File: config.mk
export PLATFORM = asap7
export DESIGN_NAME = multicycle_sequencer
export DESIGN_NICKNAME = d
export VERILOG_FILES = /design/src/rtl/cpu_pkg.sv /design/src/rtl/opcode_classify.sv /design/src/rtl/multicycle_sequencer.sv
export SDC_FILE = /design/constraint.sdc
export NUM_CORES = 1
export LEC_CHECK = 0
export BUFFER_PORTS_ARGS = -buffer_cell BUFx2_ASAP7_75t_R
export CORE_ASPECT_RATIO = 0.5
export CORE_MARGIN = 1
export CORE_UTILIZATION = 55
export CORNER = TC
export DETAILED_ROUTE_END_ITERATION = 6
export PLACE_DENSITY = 0.9
export SLEW_MARGIN = 20
export SYNTH_ARGS = -nofsm -noshare
export SYNTH_HDL_FRONTEND = slang
export SYNTH_SLANG_ARGS = --single-unit
File: constraint.sdc
# times in ps, capacitances in fF
create_clock -name clk -period 490 [get_ports clk]
set_input_delay 0 -clock clk [delete_from_list [all_inputs] [get_ports clk]]
set_output_delay 0 -clock clk [all_outputs]
set_load 2 [all_outputs]
File: src/rtl/cpu_pkg.sv
// rtl/cpu_pkg.sv - shared opcode patterns, class/state enums and trap causes for the ARM-lite control path
package cpu_pkg;

  // Opcode bits [31:21]; '?' marks bits that are don't-care for decode.
  localparam logic [10:0] OP_ADDI = 11'b1001000100?;
  localparam logic [10:0] OP_ADDS = 11'b10101011000;
  localparam logic [10:0] OP_AND  = 11'b10001010000;
  localparam logic [10:0] OP_EOR  = 11'b11001010000;
  localparam logic [10:0] OP_LSR  = 11'b11010011010;
  localparam logic [10:0] OP_SUBS = 11'b11101011000;
  localparam logic [10:0] OP_LDUR = 11'b11111000010;
  localparam logic [10:0] OP_STUR = 11'b11111000000;
  localparam logic [10:0] OP_B    = 11'b000101?????;
  localparam logic [10:0] OP_BLT  = 11'b01010100???;
  localparam logic [10:0] OP_CBZ  = 11'b10110100???;

  typedef enum logic [2:0] {C_ALU, C_LOAD, C_STORE, C_BR, C_ILLEGAL} op_class_t;

  typedef enum logic [2:0] {S_FETCH, S_DECODE, S_EXEC, S_MEM, S_WB, S_TRAP} state_t;

  typedef enum logic [1:0] {BR_NONE, BR_B, BR_LT, BR_CBZ} br_kind_t;

  localparam logic [1:0] TC_NONE    = 2'b00;
  localparam logic [1:0] TC_ILLEGAL = 2'b01;
  localparam logic [1:0] TC_IMEM    = 2'b10;
  localparam logic [1:0] TC_DMEM    = 2'b11;

endpackage

File: src/rtl/opcode_classify.sv
// rtl/opcode_classify.sv - combinational opcode class, flag-setting and branch-kind decode
module opcode_classify
  import cpu_pkg::*;
(
  input  logic [10:0] opcode,
  output op_class_t   op_class,
  output logic        is_flagset,
  output br_kind_t    br_kind
);

  // Map the instruction register opcode field onto its execution class.
  always_comb begin
    op_class   = C_ILLEGAL;
    is_flagset = 1'b0;
    br_kind    = BR_NONE;
    casez (opcode)
      OP_ADDI, OP_AND, OP_EOR, OP_LSR: op_class = C_ALU;
      OP_ADDS, OP_SUBS: begin
        op_class   = C_ALU;
        is_flagset = 1'b1;
      end
      OP_LDUR: op_class = C_LOAD;
      OP_STUR: op_class = C_STORE;
      OP_B: begin
        op_class = C_BR;
        br_kind  = BR_B;
      end
      OP_BLT: begin
        op_class = C_BR;
        br_kind  = BR_LT;
      end
      OP_CBZ: begin
        op_class = C_BR;
        br_kind  = BR_CBZ;
      end
      default: op_class = C_ILLEGAL;
    endcase
  end

endmodule

File: src/rtl/multicycle_sequencer.sv
// rtl/multicycle_sequencer.sv - multicycle fetch/decode/exec/mem/writeback control FSM with memory timeouts and traps
module multicycle_sequencer
  import cpu_pkg::*;
#(
  parameter int CNT_W       = 32,
  parameter int MEM_TIMEOUT = 255
) (
  input  logic             clk,
  input  logic             reset,
  input  logic [10:0]      opcode,
  input  logic             imem_ready,
  input  logic             dmem_ready,
  input  logic             flag_n,
  input  logic             flag_v,
  input  logic             rt_zero,
  output logic             imem_req,
  output logic             ir_load,
  output logic             pc_en,
  output logic             pc_sel_branch,
  output logic             rf_we,
  output logic             dmem_re,
  output logic             dmem_we,
  output logic             flag_we,
  output logic             instr_done,
  output logic             trap,
  output logic [1:0]       trap_cause,
  output logic [CNT_W-1:0] instr_count
);

  localparam int WAIT_W = $clog2(MEM_TIMEOUT + 1);
  localparam logic [WAIT_W-1:0] TIMEOUT_VAL = WAIT_W'(MEM_TIMEOUT);

  state_t            state, state_next;
  logic [WAIT_W-1:0] wait_cnt;
  logic              waiting;
  logic              timed_out;
  logic              trap_r;
  logic [1:0]        cause_r, cause_next;
  op_class_t         op_class;
  logic              is_flagset;
  br_kind_t          br_kind;

  opcode_classify u_classify (
    .opcode    (opcode),
    .op_class  (op_class),
    .is_flagset(is_flagset),
    .br_kind   (br_kind)
  );

  // A ready on the timeout cycle still wins because ready is tested first below.
  assign timed_out  = (wait_cnt == TIMEOUT_VAL);
  assign trap       = trap_r;
  assign trap_cause = cause_r;

  // Next-state and strobe decode; strobes are forced low while reset is held.
  always_comb begin
    state_next    = state;
    cause_next    = cause_r;
    waiting       = 1'b0;
    imem_req      = 1'b0;
    ir_load       = 1'b0;
    pc_en         = 1'b0;
    pc_sel_branch = 1'b0;
    rf_we         = 1'b0;
    dmem_re       = 1'b0;
    dmem_we       = 1'b0;
    flag_we       = 1'b0;
    instr_done    = 1'b0;
    case (state)
      S_FETCH: begin
        imem_req = 1'b1;
        if (imem_ready) begin
          ir_load    = 1'b1;
          state_next = S_DECODE;
        end else if (timed_out) begin
          state_next = S_TRAP;
          cause_next = TC_IMEM;
        end else begin
          waiting = 1'b1;
        end
      end
      S_DECODE: begin
        if (op_class == C_ILLEGAL) begin
          state_next = S_TRAP;
          cause_next = TC_ILLEGAL;
        end else begin
          state_next = S_EXEC;
        end
      end
      S_EXEC: begin
        case (op_class)
          C_ALU: begin
            flag_we    = is_flagset;
            state_next = S_WB;
          end
          C_LOAD, C_STORE: state_next = S_MEM;
          C_BR: begin
            pc_en      = 1'b1;
            instr_done = 1'b1;
            state_next = S_FETCH;
            case (br_kind)
              BR_B:    pc_sel_branch = 1'b1;
              BR_LT:   pc_sel_branch = flag_n ^ flag_v;
              BR_CBZ:  pc_sel_branch = rt_zero;
              default: pc_sel_branch = 1'b0;
            endcase
          end
          default: begin
            state_next = S_TRAP;
            cause_next = TC_ILLEGAL;
          end
        endcase
      end
      S_MEM: begin
        if (op_class == C_LOAD) dmem_re = 1'b1;
        else                    dmem_we = 1'b1;
        if (dmem_ready) begin
          if (op_class == C_LOAD) begin
            state_next = S_WB;
          end else begin
            pc_en      = 1'b1;
            instr_done = 1'b1;
            state_next = S_FETCH;
          end
        end else if (timed_out) begin
          state_next = S_TRAP;
          cause_next = TC_DMEM;
        end else begin
          waiting = 1'b1;
        end
      end
      S_WB: begin
        rf_we      = 1'b1;
        pc_en      = 1'b1;
        instr_done = 1'b1;
        state_next = S_FETCH;
      end
      S_TRAP: state_next = S_TRAP;
      default: state_next = S_FETCH;
    endcase
    if (reset) begin
      imem_req      = 1'b0;
      ir_load       = 1'b0;
      pc_en         = 1'b0;
      pc_sel_branch = 1'b0;
      rf_we         = 1'b0;
      dmem_re       = 1'b0;
      dmem_we       = 1'b0;
      flag_we       = 1'b0;
      instr_done    = 1'b0;
    end
  end

  // State register.
  always_ff @(posedge clk) begin
    if (reset) state <= S_FETCH;
    else       state <= state_next;
  end

  // Wait counter restarts on every state change and counts stalled request cycles.
  always_ff @(posedge clk) begin
    if (reset || (state_next != state)) wait_cnt <= '0;
    else if (waiting)                   wait_cnt <= wait_cnt + 1'b1;
  end

  // Sticky trap flag and cause; the cause only moves on entry into TRAP.
  always_ff @(posedge clk) begin
    if (reset) begin
      trap_r  <= 1'b0;
      cause_r <= TC_NONE;
    end else begin
      if (state_next == S_TRAP) trap_r <= 1'b1;
      cause_r <= cause_next;
    end
  end

  // Retired-instruction counter, wrapping naturally at its width.
  always_ff @(posedge clk) begin
    if (reset)           instr_count <= '0;
    else if (instr_done) instr_count <= instr_count + 1'b1;
  end

endmodule

* After elaboration in Yosys (flattened, before gate mapping)
Cells that the tools add are included.
Storage, ports and cells: bits in registers 46, input bits 18, logic and storage cells 95
Cells by class: $add $sub $neg 2, equal/unequal tests 32, mux-type cells 45, bitwise logic cells 1, reduce and logical (&&, ||, !) cells 10
Operator list (count):
- equality test 11 bit, second input constant | 7
- adder 32 x 1 -> 32 bit, second input constant | 1
- two-way mux 1 bit | 26
- equality test 8 bit, second input constant | 2
- two-way mux 3 bit | 5
- case mux 3 bit (5 select lines) | 1
- equality test 3 x 2 -> 1 bit, second input constant | 4
- equality test 3 bit, second input constant | 4
- two-way mux 2 bit | 6
- inequality test 2 bit, second input constant | 6
- case mux 3 bit (4 select lines) | 1
- equality test 10 bit, second input constant | 1
- case mux 3 bit (3 select lines) | 1
- adder 8 x 1 -> 8 bit, second input constant | 1
- equality test 8 x 7 -> 1 bit, second input constant | 1
- case mux 2 bit (4 select lines) | 1
- AND reduction 7 bit | 1
- equality test 3 x 1 -> 1 bit, second input constant | 2
- equality test 6 x 3 -> 1 bit, second input constant | 1
- zero test 3 bit | 2
- case mux 1 bit (3 select lines) | 2
- case mux 2 bit (3 select lines) | 1
- OR reduction 6 bit | 1
- equality test 2 bit, second input constant | 2
- other kinds (9) | 10

* Depth between registers and ports, before layout
Gate-level depths: netlist of run 1.
word-level depth 9, depth in mapped cells 9, depth with buffers taken out 8

* Modules after synthesis
Synthesis of run 1 repeated with hierarchy kept, for this count alone.
Second synthesis, totals: cells, all modules 346, area total of the unflattened synthesis 41.553 um^2
By module, submodules not included:
- multicycle_sequencer | times used 1, cells each 307, area an instance 38.098 um^2, seq. area each 13.414 um^2
- opcode_classify | times used 1, cells each 39, area an instance 3.455 um^2, seq. area each 0.000 um^2

* Worst setup path after synthesis of run 1
OpenSTA, ideal clock, no wires.
kind reg-to-reg, from register instr_count[5], to register instr_count[27], arrival time 355.3 ps, data required time 468.4 ps, setup slack 113.1 ps, stages on the path, launching flop included 9, path buffers 1, period minus slack after synthesis 376.9 ps, path through DFFHQNx1 -> OR4x2 -> OR3x2 -> OR3x2 -> OR3x2 -> AO31x2 -> BUFx6f -> OR4x1 -> AOI21x1
On the way: cells in the longest elaborated chain, start to end 1
Ends and longest elaborated chain:
- start: declaration | line multicycle_sequencer.sv:27 | output logic [CNT_W-1:0] instr_count
- start signal: assignment | line multicycle_sequencer.sv:180 | else if (instr_done) instr_count <= instr_count + 1'b1;
- adder 32 x 1 -> 32 bit | line multicycle_sequencer.sv:180
No other way between the ends. A chain may end at the register's enable or synchronous reset.

* Final worst setup path of run 1
from register state[2], to output instr_done
On the way: cells in the longest elaborated chain, start to end 3, elaborated cells between the ends (all ways) 5
Ends and longest elaborated chain:
- start: declaration | line multicycle_sequencer.sv:33 | state_t state, state_next;
- start signal: assignment | line multicycle_sequencer.sv:157 | else state <= state_next;
- equality test 3 bit / equality test 3 x 2 -> 1 bit (equally long branches) | line multicycle_sequencer.sv:69 | case (state)
- case mux 1 bit (3 select lines) (*) | line multicycle_sequencer.sv:69
- two-way mux 1 bit (*) | line multicycle_sequencer.sv:141 | if (reset) begin
- end: declaration | line multicycle_sequencer.sv:24 | output logic instr_done,
Every way passes the cells marked *; elsewhere a longest branch is shown, timed or not.

==> run_results.csv, run 1 <==
group,metric,value,unit
yosys,synth_most_common_cell,"INVx1",
layout,regArea,13.41,µm²
yosys,synth_top_area_share,32.17,%
die,die_w,14.31,µm
pwr,irDropWorstVdd,1989,µV
drt,drt_iter0_drc,82,
drt,first_pass_iters,3,
setup_path,start_kind,"flop",
setup_path,cp_slowest_cell,"DFFHQNx1",
timing,fin_crit_sh,81.39,%
clock_network,clk_path_buf_depth,2,
setup_path,critical_path_class,"reg -> out",
flow_run,max_cap_viol_count,0,
place,placedCellCount,443,
clock_network,cts_resized,0,
layout,fillCellCount,408,
clock_network,clkSlewWorstSetupHoldPaths,26,ps
global_route,grt_max_degree,30,
layout,final_cells,454,
global_route,overflow,0,
yosys,async_reset_ff_share,0,%
clock_network,clock_latency,57,ps
yosys,syn_area,41.70,µm²
clock_network,htreeDepth,2,
timing,finalHoldViolCount,0,
yosys,avgSynthCellArea,0.1195,µm²
yosys,syn_inst,349,
yosys,seq_area_frac_synth,32.17,%
yosys,synth_commonest_cells,"INVx1 (59), DFFHQNx1 (46), OR3x1 (27), AND3x1 (26), AO21x1 (20)",
die,rows,22,
drt,post-route-drc-count,0,
setup_path,critPathLaunch,"state[2]",
clock_network,cts_buffers,5,
timing,maxSlewViolCount,0,
setup_path,crit_chain,"INVx1 > OR3x1 > AOI211x1 > NAND2x2 > AND3x1 > INVx2 > BUFx2",
timing,finClkSkew,3.425,ps
die,io_pins,62,
die,start_util,57.27,%
run_status,outcome,"completed",
drt,drt-total-wl,771,µm
place,gp_congestion,0.5296,
min_path,min_from,"reset",
yosys,synth_ff_type,"DFFHQNx1",
global_route,grt_pass1_wl,1.297,mm
drt,wl_per_cell,1.698,µm
die,die_area,116.8,µm²
yosys,yosysTopAreaCell,"DFFHQNx1",
global_route,grt_use_total,8.166,%
clock_network,cts_root_buffer,"BUFx4",
setup_path,endpoint_kind,"output pin",
clock_network,cts_tree,"done",
timing,setup_viol,0,
layout,area_growth_syn_to_layout,13.92,%
place,io_buffers,61,
pwr,p_leak,0.04398,µW
setup_path,r2r_start,"instr_count[5]",
yosys,ys_types,39,
drt,vias,3324,
timing,tns,0,ps
global_route,grt_pass1_vias,3089,
clock_network,holdBufCountCts,3,
drt,antenna_left,0,
setup_path,required,490,ps
timing,slew_headroom,71.58,%
die,core-area,72.81,µm²
timing,period_needed,398.8,ps
yosys,synth_area_leaders,"DFFHQNx1 (32%), INVx1 (6.2%), OR3x1 (5.7%), AND3x1 (5.5%), AO21x1 (4.2%)",
timing,max_freq,2508,MHz
layout,nNetsFinal,427,
timing,rsz0062_at_grt,"false",
clock_network,clock-sinks,46,
drt,routed_via_density,7.322,
layout,multi_input_area,24.68,µm²
setup_path,cp.arrival,399,ps
setup_path,path_max_fanout,12,
die,die_y,8.157,µm
yosys,synth-seq-cells,46,
yosys,synth_nets,367,
clock_network,cts_setup_buffers,0,
yosys,ys_warn_count,1,
layout,diodes,0,
pwr,power_density,4393,nW/µm²
min_path,hold_path.class,"in -> reg",
place,dpl.hpwl,603.1,µm
setup_path,critical-path-max-stage-delay,88,ps
timing,worst_slew_pin_slew,90.95,ps
layout,drive_above_1_share,34.15,%
-- logic make-up after synthesis --
family | count (synthesis) | synth area share (%)
simple gates | 144 | 32.94
compound gates | 80 | 23.57
buf+inv | 72 | 8.636
flops | 46 | 32.17
xor+xnor | 7 | 2.692
-- state kept, by name (all words and copies together) (netlist names) --
| name | flops |
|---|---|
| instr_count | 32 |
| wait_cnt | 8 |
| state | 3 |
| trap_cause | 2 |
| trap | 1 |
-- worst max-delay path, delay by kind of cell (launching register included) --
family	cells	cell delay, ps
buffers and inverters	3	115
and+or+nand+nor	3	113
DFF	1	88
AOI/OAI and AO/OA	1	22
-- final timing paths --
path / slack (ps) / end / depth (start not counted)
worst min register to register: 52 / trap / 1
worst min-delay path: 13 / instr_count[21] / 4
worst max register to register: 106 / instr_count[21] / 7
worst max-delay path: 91 / instr_done / 7
-- routing by layer --
layer / routed length [µm] / vias to the layer above / track usage (%)
M1: - / 1346 / -
M2: 291 / 1750 / 17.84
M3: 375 / 187 / 16.74
M4: 79 / 41 / 2.835
M5: 24 / 0 / 2.198
M6: 0 / 0 / 0
M7: 0 / - / 0
-- per-stage QoR --
step / cell area [µm²] / utilization [%] / setup slack, ps / total power, µW / hold WS, ps
2_1_floorplan: 41.70 / - / 113.1 / 147.3 / 16.69
3_3_place_gp: 46.55 / 63.94 / 112.6 / 154.6 / 47.07
3_5_place_dp: 46.55 / 63.94 / 109.5 / 154.8 / 48.32
4_1_cts: 47.50 / 65.24 / 95.69 / 209.4 / 9.687
5_1_grt: 47.50 / 65.24 / 78.28 / 214.2 / 13.65
6_report: 47.50 / 65.24 / 91.21 / 208.7 / 12.57
-- cell type report --
| class | count | area share, % |
|---|---|---|
| flip-flops and latches | 46 | 28.24 |
| well taps | 44 | 2.701 |
| clock buffers | 7 | 1.381 |
| inverters | 60 | 5.556 |
| multi-input cells | 231 | 51.96 |
| repair buffers | 65 | 10.01 |
| clock inverters | 1 | 0.1535 |
-- power breakdown --
part           total (µW)  internal (µW)  leakage [µW]  switching (µW)
Sequential            117            114        0.0101            2.94
Clock                58.4           23.4      0.000810            35.0
Combinational        33.3           15.2        0.0331            18.0
-- cells in the final DEF, fill, tap and decap left out, types with 2 or more instances in the layout --
| cell type | n |
|---|---|
| OR5x1 | 2 |
| INVx1 | 59 |
| OA21x2 | 11 |
| AO31x2 | 3 |
| AO21x1 | 20 |
| BUFx4 | 5 |
| OA31x2 | 2 |
| OA211x2 | 7 |
| OR3x2 | 4 |
| AO32x1 | 4 |
| XOR2x2 | 5 |
| AND3x1 | 26 |
| AND2x2 | 15 |
| OR2x2 | 12 |
| AOI21x1 | 7 |
| OR4x1 | 16 |
| OR3x1 | 27 |
| AOI211x1 | 4 |
| OAI21x1 | 14 |
| BUFx2 | 66 |
| XNOR2x2 | 2 |
| AND4x1 | 7 |
| DFFHQNx1 | 46 |
| NAND2x1 | 6 |
| NOR3x1 | 2 |
| NOR2x1 | 17 |
| AND5x1 | 6 |
| AO221x1 | 3 |
No activity file was read; power rests on OpenSTA's default activity.
==> run 2, diff against run 1 <==
Clock period 490 ps to 413 ps, I/O delays scaled along.
==> run 2 against run 1 <==
Via count decreased by 0.27%. Critical path depth unchanged. Final cell count unchanged. Worst hold slack got worse by 6.1 ps. Largest cell class unchanged.
==> run_results.csv, run 2 (synthesis results as in run 1) <==
group,metric,value,unit
run_status,outcome,"completed",
setup_path,cp.arrival,425,ps
global_route,grt_pass1_wl,1.284,mm
drt,drt_iter0_drc,93,
clock_network,clock_latency,58,ps
pwr,clkPwrFrac,28.0,%
clock_network,cts_tree,"done",
clock_network,clkSlewWorstSetupHoldPaths,28,ps
die,io_pins,62,
layout,fillCellCount,378,
drt,wl_m2,285,µm
min_path,min_from,"reset",
pwr,swShare,26.97,%
layout,regArea,13.41,µm²
die,rows,22,
setup_path,r2r_start,"instr_count[4]",
setup_path,crit_family,"simple AND/OR/NAND/NOR gates",
drt,drt-total-wl,768,µm
min_path,holdPathEnd,"instr_count[15]",
layout,regMostFlops,"instr_count",
place,dpl.hpwl,601.1,µm
place,gp_congestion,0.5239,
clock_network,cts_buffers,5,
die,die_y,8.157,µm
timing,maxSlewViolCount,0,
drt,first_pass_iters,4,
drt,routed_via_density,7.302,
setup_path,reg2regPathDepth,7,
pwr,p_int,181.2,µW
setup_path,rr_endpoint,"instr_count[21]",
pwr,sequentialPowerShare,55.6,%
global_route,grt_max_degree,30,
drt,wl_m3,369,µm
clock_network,cts_root_buffer,"BUFx4",
timing,slew_headroom,72.45,%
layout,most-common-layout-cells,"BUFx2 (64), INVx1 (59), DFFHQNx1 (46)",
drt,post-route-drc-count,0,
setup_path,endpoint_kind,"flop",
drt,vias,3315,
setup_path,path_buf_inv,0,
timing,finClkSkew,4.058,ps
drt,top_layer,"M5",
timing,rsz0062_at_grt,"false",
clock_network,cts_setup_buffers,0,
die,die_area,116.8,µm²
layout,layout_commonest_cell,"BUFx2",
clock_network,cts_resized,0,
pwr,p_comb_share,16.4,%
timing,worst_slew_pin_slew,88.16,ps
min_path,hold_path.class,"in -> reg",
timing,fin_crit_sh,91.95,%
drt,antenna_left,0,
global_route,grt_use_total,8.203,%
timing,max_freq,2633,MHz
clock_network,htreeDepth,2,
global_route,overflow,0,
setup_path,start_kind,"flop",
drt,route.m4.wl,83,µm
setup_path,ff2ff_setup_slack,33,ps
layout,largest_reg_flops,32,
clock_network,clock-sinks,46,
min_path,hold_path_depth,4,
pwr,p_leak,0.04414,µW
timing,tns,0,ps
timing,finalHoldViolCount,0,
layout,area_growth_syn_to_layout,14.06,%
die,start_util,57.27,%
flow_run,max_cap_viol_count,0,
setup_path,critical-path-max-stage-delay,67,ps
setup_path,required,458,ps
pwr,p_sw,66.94,µW
place,io_buffers,61,
setup_path,critical_path_class,"reg -> reg",
drt,wl_per_cell,1.692,µm
setup_path,crit_top_cell,"OR3x2",
global_route,grt_pass1_vias,3083,
setup_path,cp_slowest_cell,"DFFHQNx1",
layout,diodes,0,
layout,multi_input_area,24.68,µm²
timing,setup_viol,0,
die,core-area,72.81,µm²
setup_path,crit_chain,"OR4x2 > OR3x2 > OR3x2 > OR3x2 > AO31x2 > OR4x1 > AOI21x1",
setup_path,path_max_fanout,17,
layout,nNetsFinal,428,
timing,hold_slack,6.487,ps
pwr,irDropWorstVdd,2325,µV
die,die_w,14.31,µm
timing,period_needed,379.8,ps
layout,reg_top3,"instr_count (32), wait_cnt (8), state (3)",
clock_network,clk_path_buf_depth,2,
layout,drive_above_1_share,34.15,%
pwr,power_density,5219,nW/µm²
[run 2: cell types whose count changed in the layout (fill, tap and decap cells not counted)]
cell	change
BUFx4f	+1
BUFx2	-2
BUFx3	+1
[run 2: worst max-delay path by stage]
| stage | startpoint | to | slack, ps | cells past startpoint |
|---|---|---|---|---|
| 2_1_floorplan | instr_count[5] | instr_count[27] | 36 | 8 |
| 3_3_place_gp | instr_count[4] | instr_count[28] | 36 | 7 |
| 3_5_place_dp | instr_count[5] | instr_count[28] | 34 | 7 |
| 4_1_cts | instr_count[4] | instr_count[27] | 34 | 7 |
| 5_1_grt | instr_count[5] | instr_count[27] | 25 | 7 |
| 6_report | instr_count[4] | instr_count[21] | 33 | 7 |
[run 2: worst reg2reg max path, delay by kind of cell, from the launching register on]
| family | cells | stage delay [ps] |
|---|---|---|
| AND/OR/NAND/NOR | 5 | 242 |
| flip-flops | 1 | 67 |
| AO/OA/AOI/OAI | 2 | 59 |
[run 2: area by class of cell]
type	instances	share of cell area [%]
Multi-Input combinational cell	231	51.90
Tap cell	44	2.698
Clock buffer	6	1.318
Sequential cell	46	28.20
Timing Repair Buffer	66	10.18
Clock inverter	1	0.1533
Inverter	60	5.549
[run 2: metal layers]
layer  GRT usage (%)  vias to the layer above
M1                 -                     1347
M7                 0                        -
M5             2.674                        0
M4             2.902                       45
M3             16.42                      210
M2             17.95                     1713
M6                 0                        0
[run 2: power groups by stage]
| stage | logic (µW) | registers [µW] | clock network [µW] |
|---|---|---|---|
| 3_3_place_gp | 40.2 | 144 | 0 |
| 3_5_place_dp | 40.2 | 144 | 0 |
| 2_1_floorplan | 32.1 | 143 | 0 |
| 6_report | 40.7 | 138 | 69.6 |
| 5_1_grt | 42.9 | 138 | 73.5 |
| 4_1_cts | 40.9 | 138 | 69.7 |
[run 2: through the flow]
step / cell area (µm²) / cells / setup WS [ps] / power, µW / utilization, %
after floorplan: 41.70 / 349 / 36.10 / 174.7 / -
after global placement: 46.64 / 444 / 35.60 / 183.9 / 64.06
final: 47.56 / 454 / 33.23 / 248.2 / 65.32
after CTS: 47.56 / 454 / 34.47 / 248.4 / 65.32
after global routing: 47.56 / 454 / 25.34 / 254.5 / 65.32
after detailed placement: 46.64 / 444 / 33.87 / 183.9 / 64.06
[run 2: repair_timing]
item / CTS / global route
endpoints found under the setup margin: 0 / 0
hold buffers: 3 / 0
hold endpoints to repair: 10 / 0
==> run 3, diff against run 2 <==
Settings changed: CORE_UTILIZATION 55 to 51, PLACE_DENSITY 0.9 to 0.88.
Clock period 413 ps to 330 ps, I/O delays scaled along.
==> run 3 against run 2 <==
Design area is 8.6% higher. Utilization shrank 0.083 points. Register-to-register slack lost 33 ps. Worst hold slack improved by 0.76 ps. Critical path type unchanged.
==> run_results.csv, run 3 (synthesis results as in run 1) <==
group,metric,value,unit
setup_path,crit_family,"simple AND/OR/NAND/NOR gates",
layout,drive_above_1_share,40.13,%
setup_path,path_buf_inv,0,
timing,setup_viol,0,
place,dpl_cell_area,49.38,µm²
setup_path,cp.arrival,375,ps
die,core-area,79.14,µm²
setup_path,rr_endpoint,"instr_count[26]",
layout,regArea,13.43,µm²
timing,maxSlewViolCount,0,
drt,wl_per_cell,1.744,µm
setup_path,start_kind,"flop",
die,start_util,52.69,%
setup_path,critical_path_class,"reg -> reg",
setup_path,crit_chain,"OR4x2 > OR3x2 > OR3x2 > OR3x2 > OR4x1 > OR4x1 > NAND2x1",
timing,finClkSkew,4.421,ps
timing,slew_headroom,78.19,%
drt,antenna_left,0,
setup_path,crit_top_cell,"OR3x2",
timing,finalHoldViolCount,0,
die,rows,23,
clock_network,htreeDepth,2,
drt,routed_via_density,7.126,
layout,final_cells,492,
min_path,hold_path_depth,4,
setup_path,ff2ff_setup_slack,0.3,ps
drt,drt-total-wl,858,µm
setup_path,required,376,ps
layout,largest_reg_flops,32,
timing,setup_ws,0.3009,ps
drt,vias,3506,
pwr,p_total,358.4,µW
flow_run,max_cap_viol_count,0,
place,placedCellCount,476,
global_route,grt_pass1_wl,1.394,mm
die,die_w,14.79,µm
setup_path,endpoint_kind,"flop",
layout,regMostFlops,"instr_count",
clock_network,clkSlewWorstSetupHoldPaths,26,ps
layout,fillCellCount,410,
timing,rsz0062_at_grt,"true",
timing,fin_crit_sh,99.91,%
drt,drt_iter0_drc,86,
die,die_y,8.394,µm
min_path,holdPathEnd,"state[0]",
layout,fin_area,51.63,µm²
timing,worst_slew_pin_slew,69.80,ps
clock_network,clock-sinks,46,
setup_path,critical-path-max-stage-delay,56,ps
die,die_area,124.1,µm²
pwr,irDropWorstVdd,3480,µV
die,io_pins,62,
min_path,hold_path.class,"in -> reg",
min_path,min_from,"reset",
place,io_buffers,61,
layout,reg_top3,"instr_count (32), wait_cnt (8), state (3)",
setup_path,r2r_start,"instr_count[3]",
clock_network,cts_buffers,5,
layout,layout_commonest_cell,"BUFx2",
global_route,grt_pass1_vias,3326,
place,place_ws,-4.976,ps
setup_path,cp_slowest_cell,"DFFHQNx1",
pwr,p_leak,0.05237,µW
run_status,outcome,"completed",
clock_network,cts_root_buffer,"BUFx4",
layout,multi_input_area,25.17,µm²
layout,most-common-layout-cells,"BUFx2 (64), INVx1 (59), DFFHQNx1 (45)",
clock_network,cts_tree,"done",
place,gp_congestion,0.5275,
setup_path,reg2regPathDepth,7,
global_route,grt_max_degree,30,
timing,max_freq,3033,MHz
setup_path,path_max_fanout,5,
layout,nNetsFinal,463,
drt,first_pass_iters,4,
timing,period_needed,329.7,ps
clock_network,clock_latency,59,ps
global_route,overflow,0,
layout,area_growth_syn_to_layout,23.81,%
clock_network,clk_path_buf_depth,2,
place,dpl.hpwl,641.6,µm
layout,diodes,0,
setup_path,path_depth,7,
drt,post-route-drc-count,0,
pwr,power_density,6942,nW/µm²
global_route,grt_use_total,8.594,%
timing,hold_slack,7.248,ps
-- run 3: cell count changes in the layout (fill, tap and decap cells not counted), sizes merged --
cell	delta
OA31	+1
INV	-1
BUF	+35
AO31	+1
-- run 3: cell type report --
type	instances	area share [%]
inverter	60	5.112
timing repair buffer	99	15.08
multi-input combinational	233	48.74
sequential	46	26.01
clock buffer	8	2.457
tap	46	2.598
-- run 3: how the worst max path moves through the flow --
stage	slack, ps	start	endpoint
global route	-6	instr_count[4]	instr_count[26]
CTS	2	instr_count[3]	instr_count[26]
finish	0.3	instr_count[3]	instr_count[26]
global placement	-3	instr_count[3]	instr_count[28]
detailed placement	-5	instr_count[3]	instr_count[28]
floorplan	-44	instr_count[4]	instr_count[27]
-- run 3: repair_timing --
action,4_1_cts,5_1_grt
pin swaps,0,4
setup endpoints to repair,5,12
hold buffers,3,0
hold endpoints to repair,9,0
cloned,1,1
setup buffers,1,2
gates resized for setup,0,3
-- run 3: metal layers --
layer  GRT usage (%)  wire [µm]  vias to the layer above  part of all wire (%)
M1                 -          -                     1424                     -
M4             2.683         87                       51                    10
M7                 0          0                        -                     0
M3             17.71        412                      233                    48
M6                 0          0                        0                     0
M2             18.42        320                     1798                    37
M5             2.935         38                        0                   4.4
-- run 3: metrics by stage --
stage / setup TNS (ps) / utilization (%)
after floorplan: -355.4 / -
after global placement: -6.347 / 62.40
after detailed placement: -16.16 / 62.40
after CTS: 0 / 64.68
after global routing: -10.69 / 65.24
final: 0 / 65.24
-- run 3: tightest hold or removal path, stage by stage --
cell    delay [ps]
BUFx2           13
BUFx2           16
BUFx2           33
NOR2x1          18
-- run 3: report_power, final --
group	internal (µW)	switching (µW)
combinational	25.4	29.5
sequential	169	2.99
clock	75.7	55.3
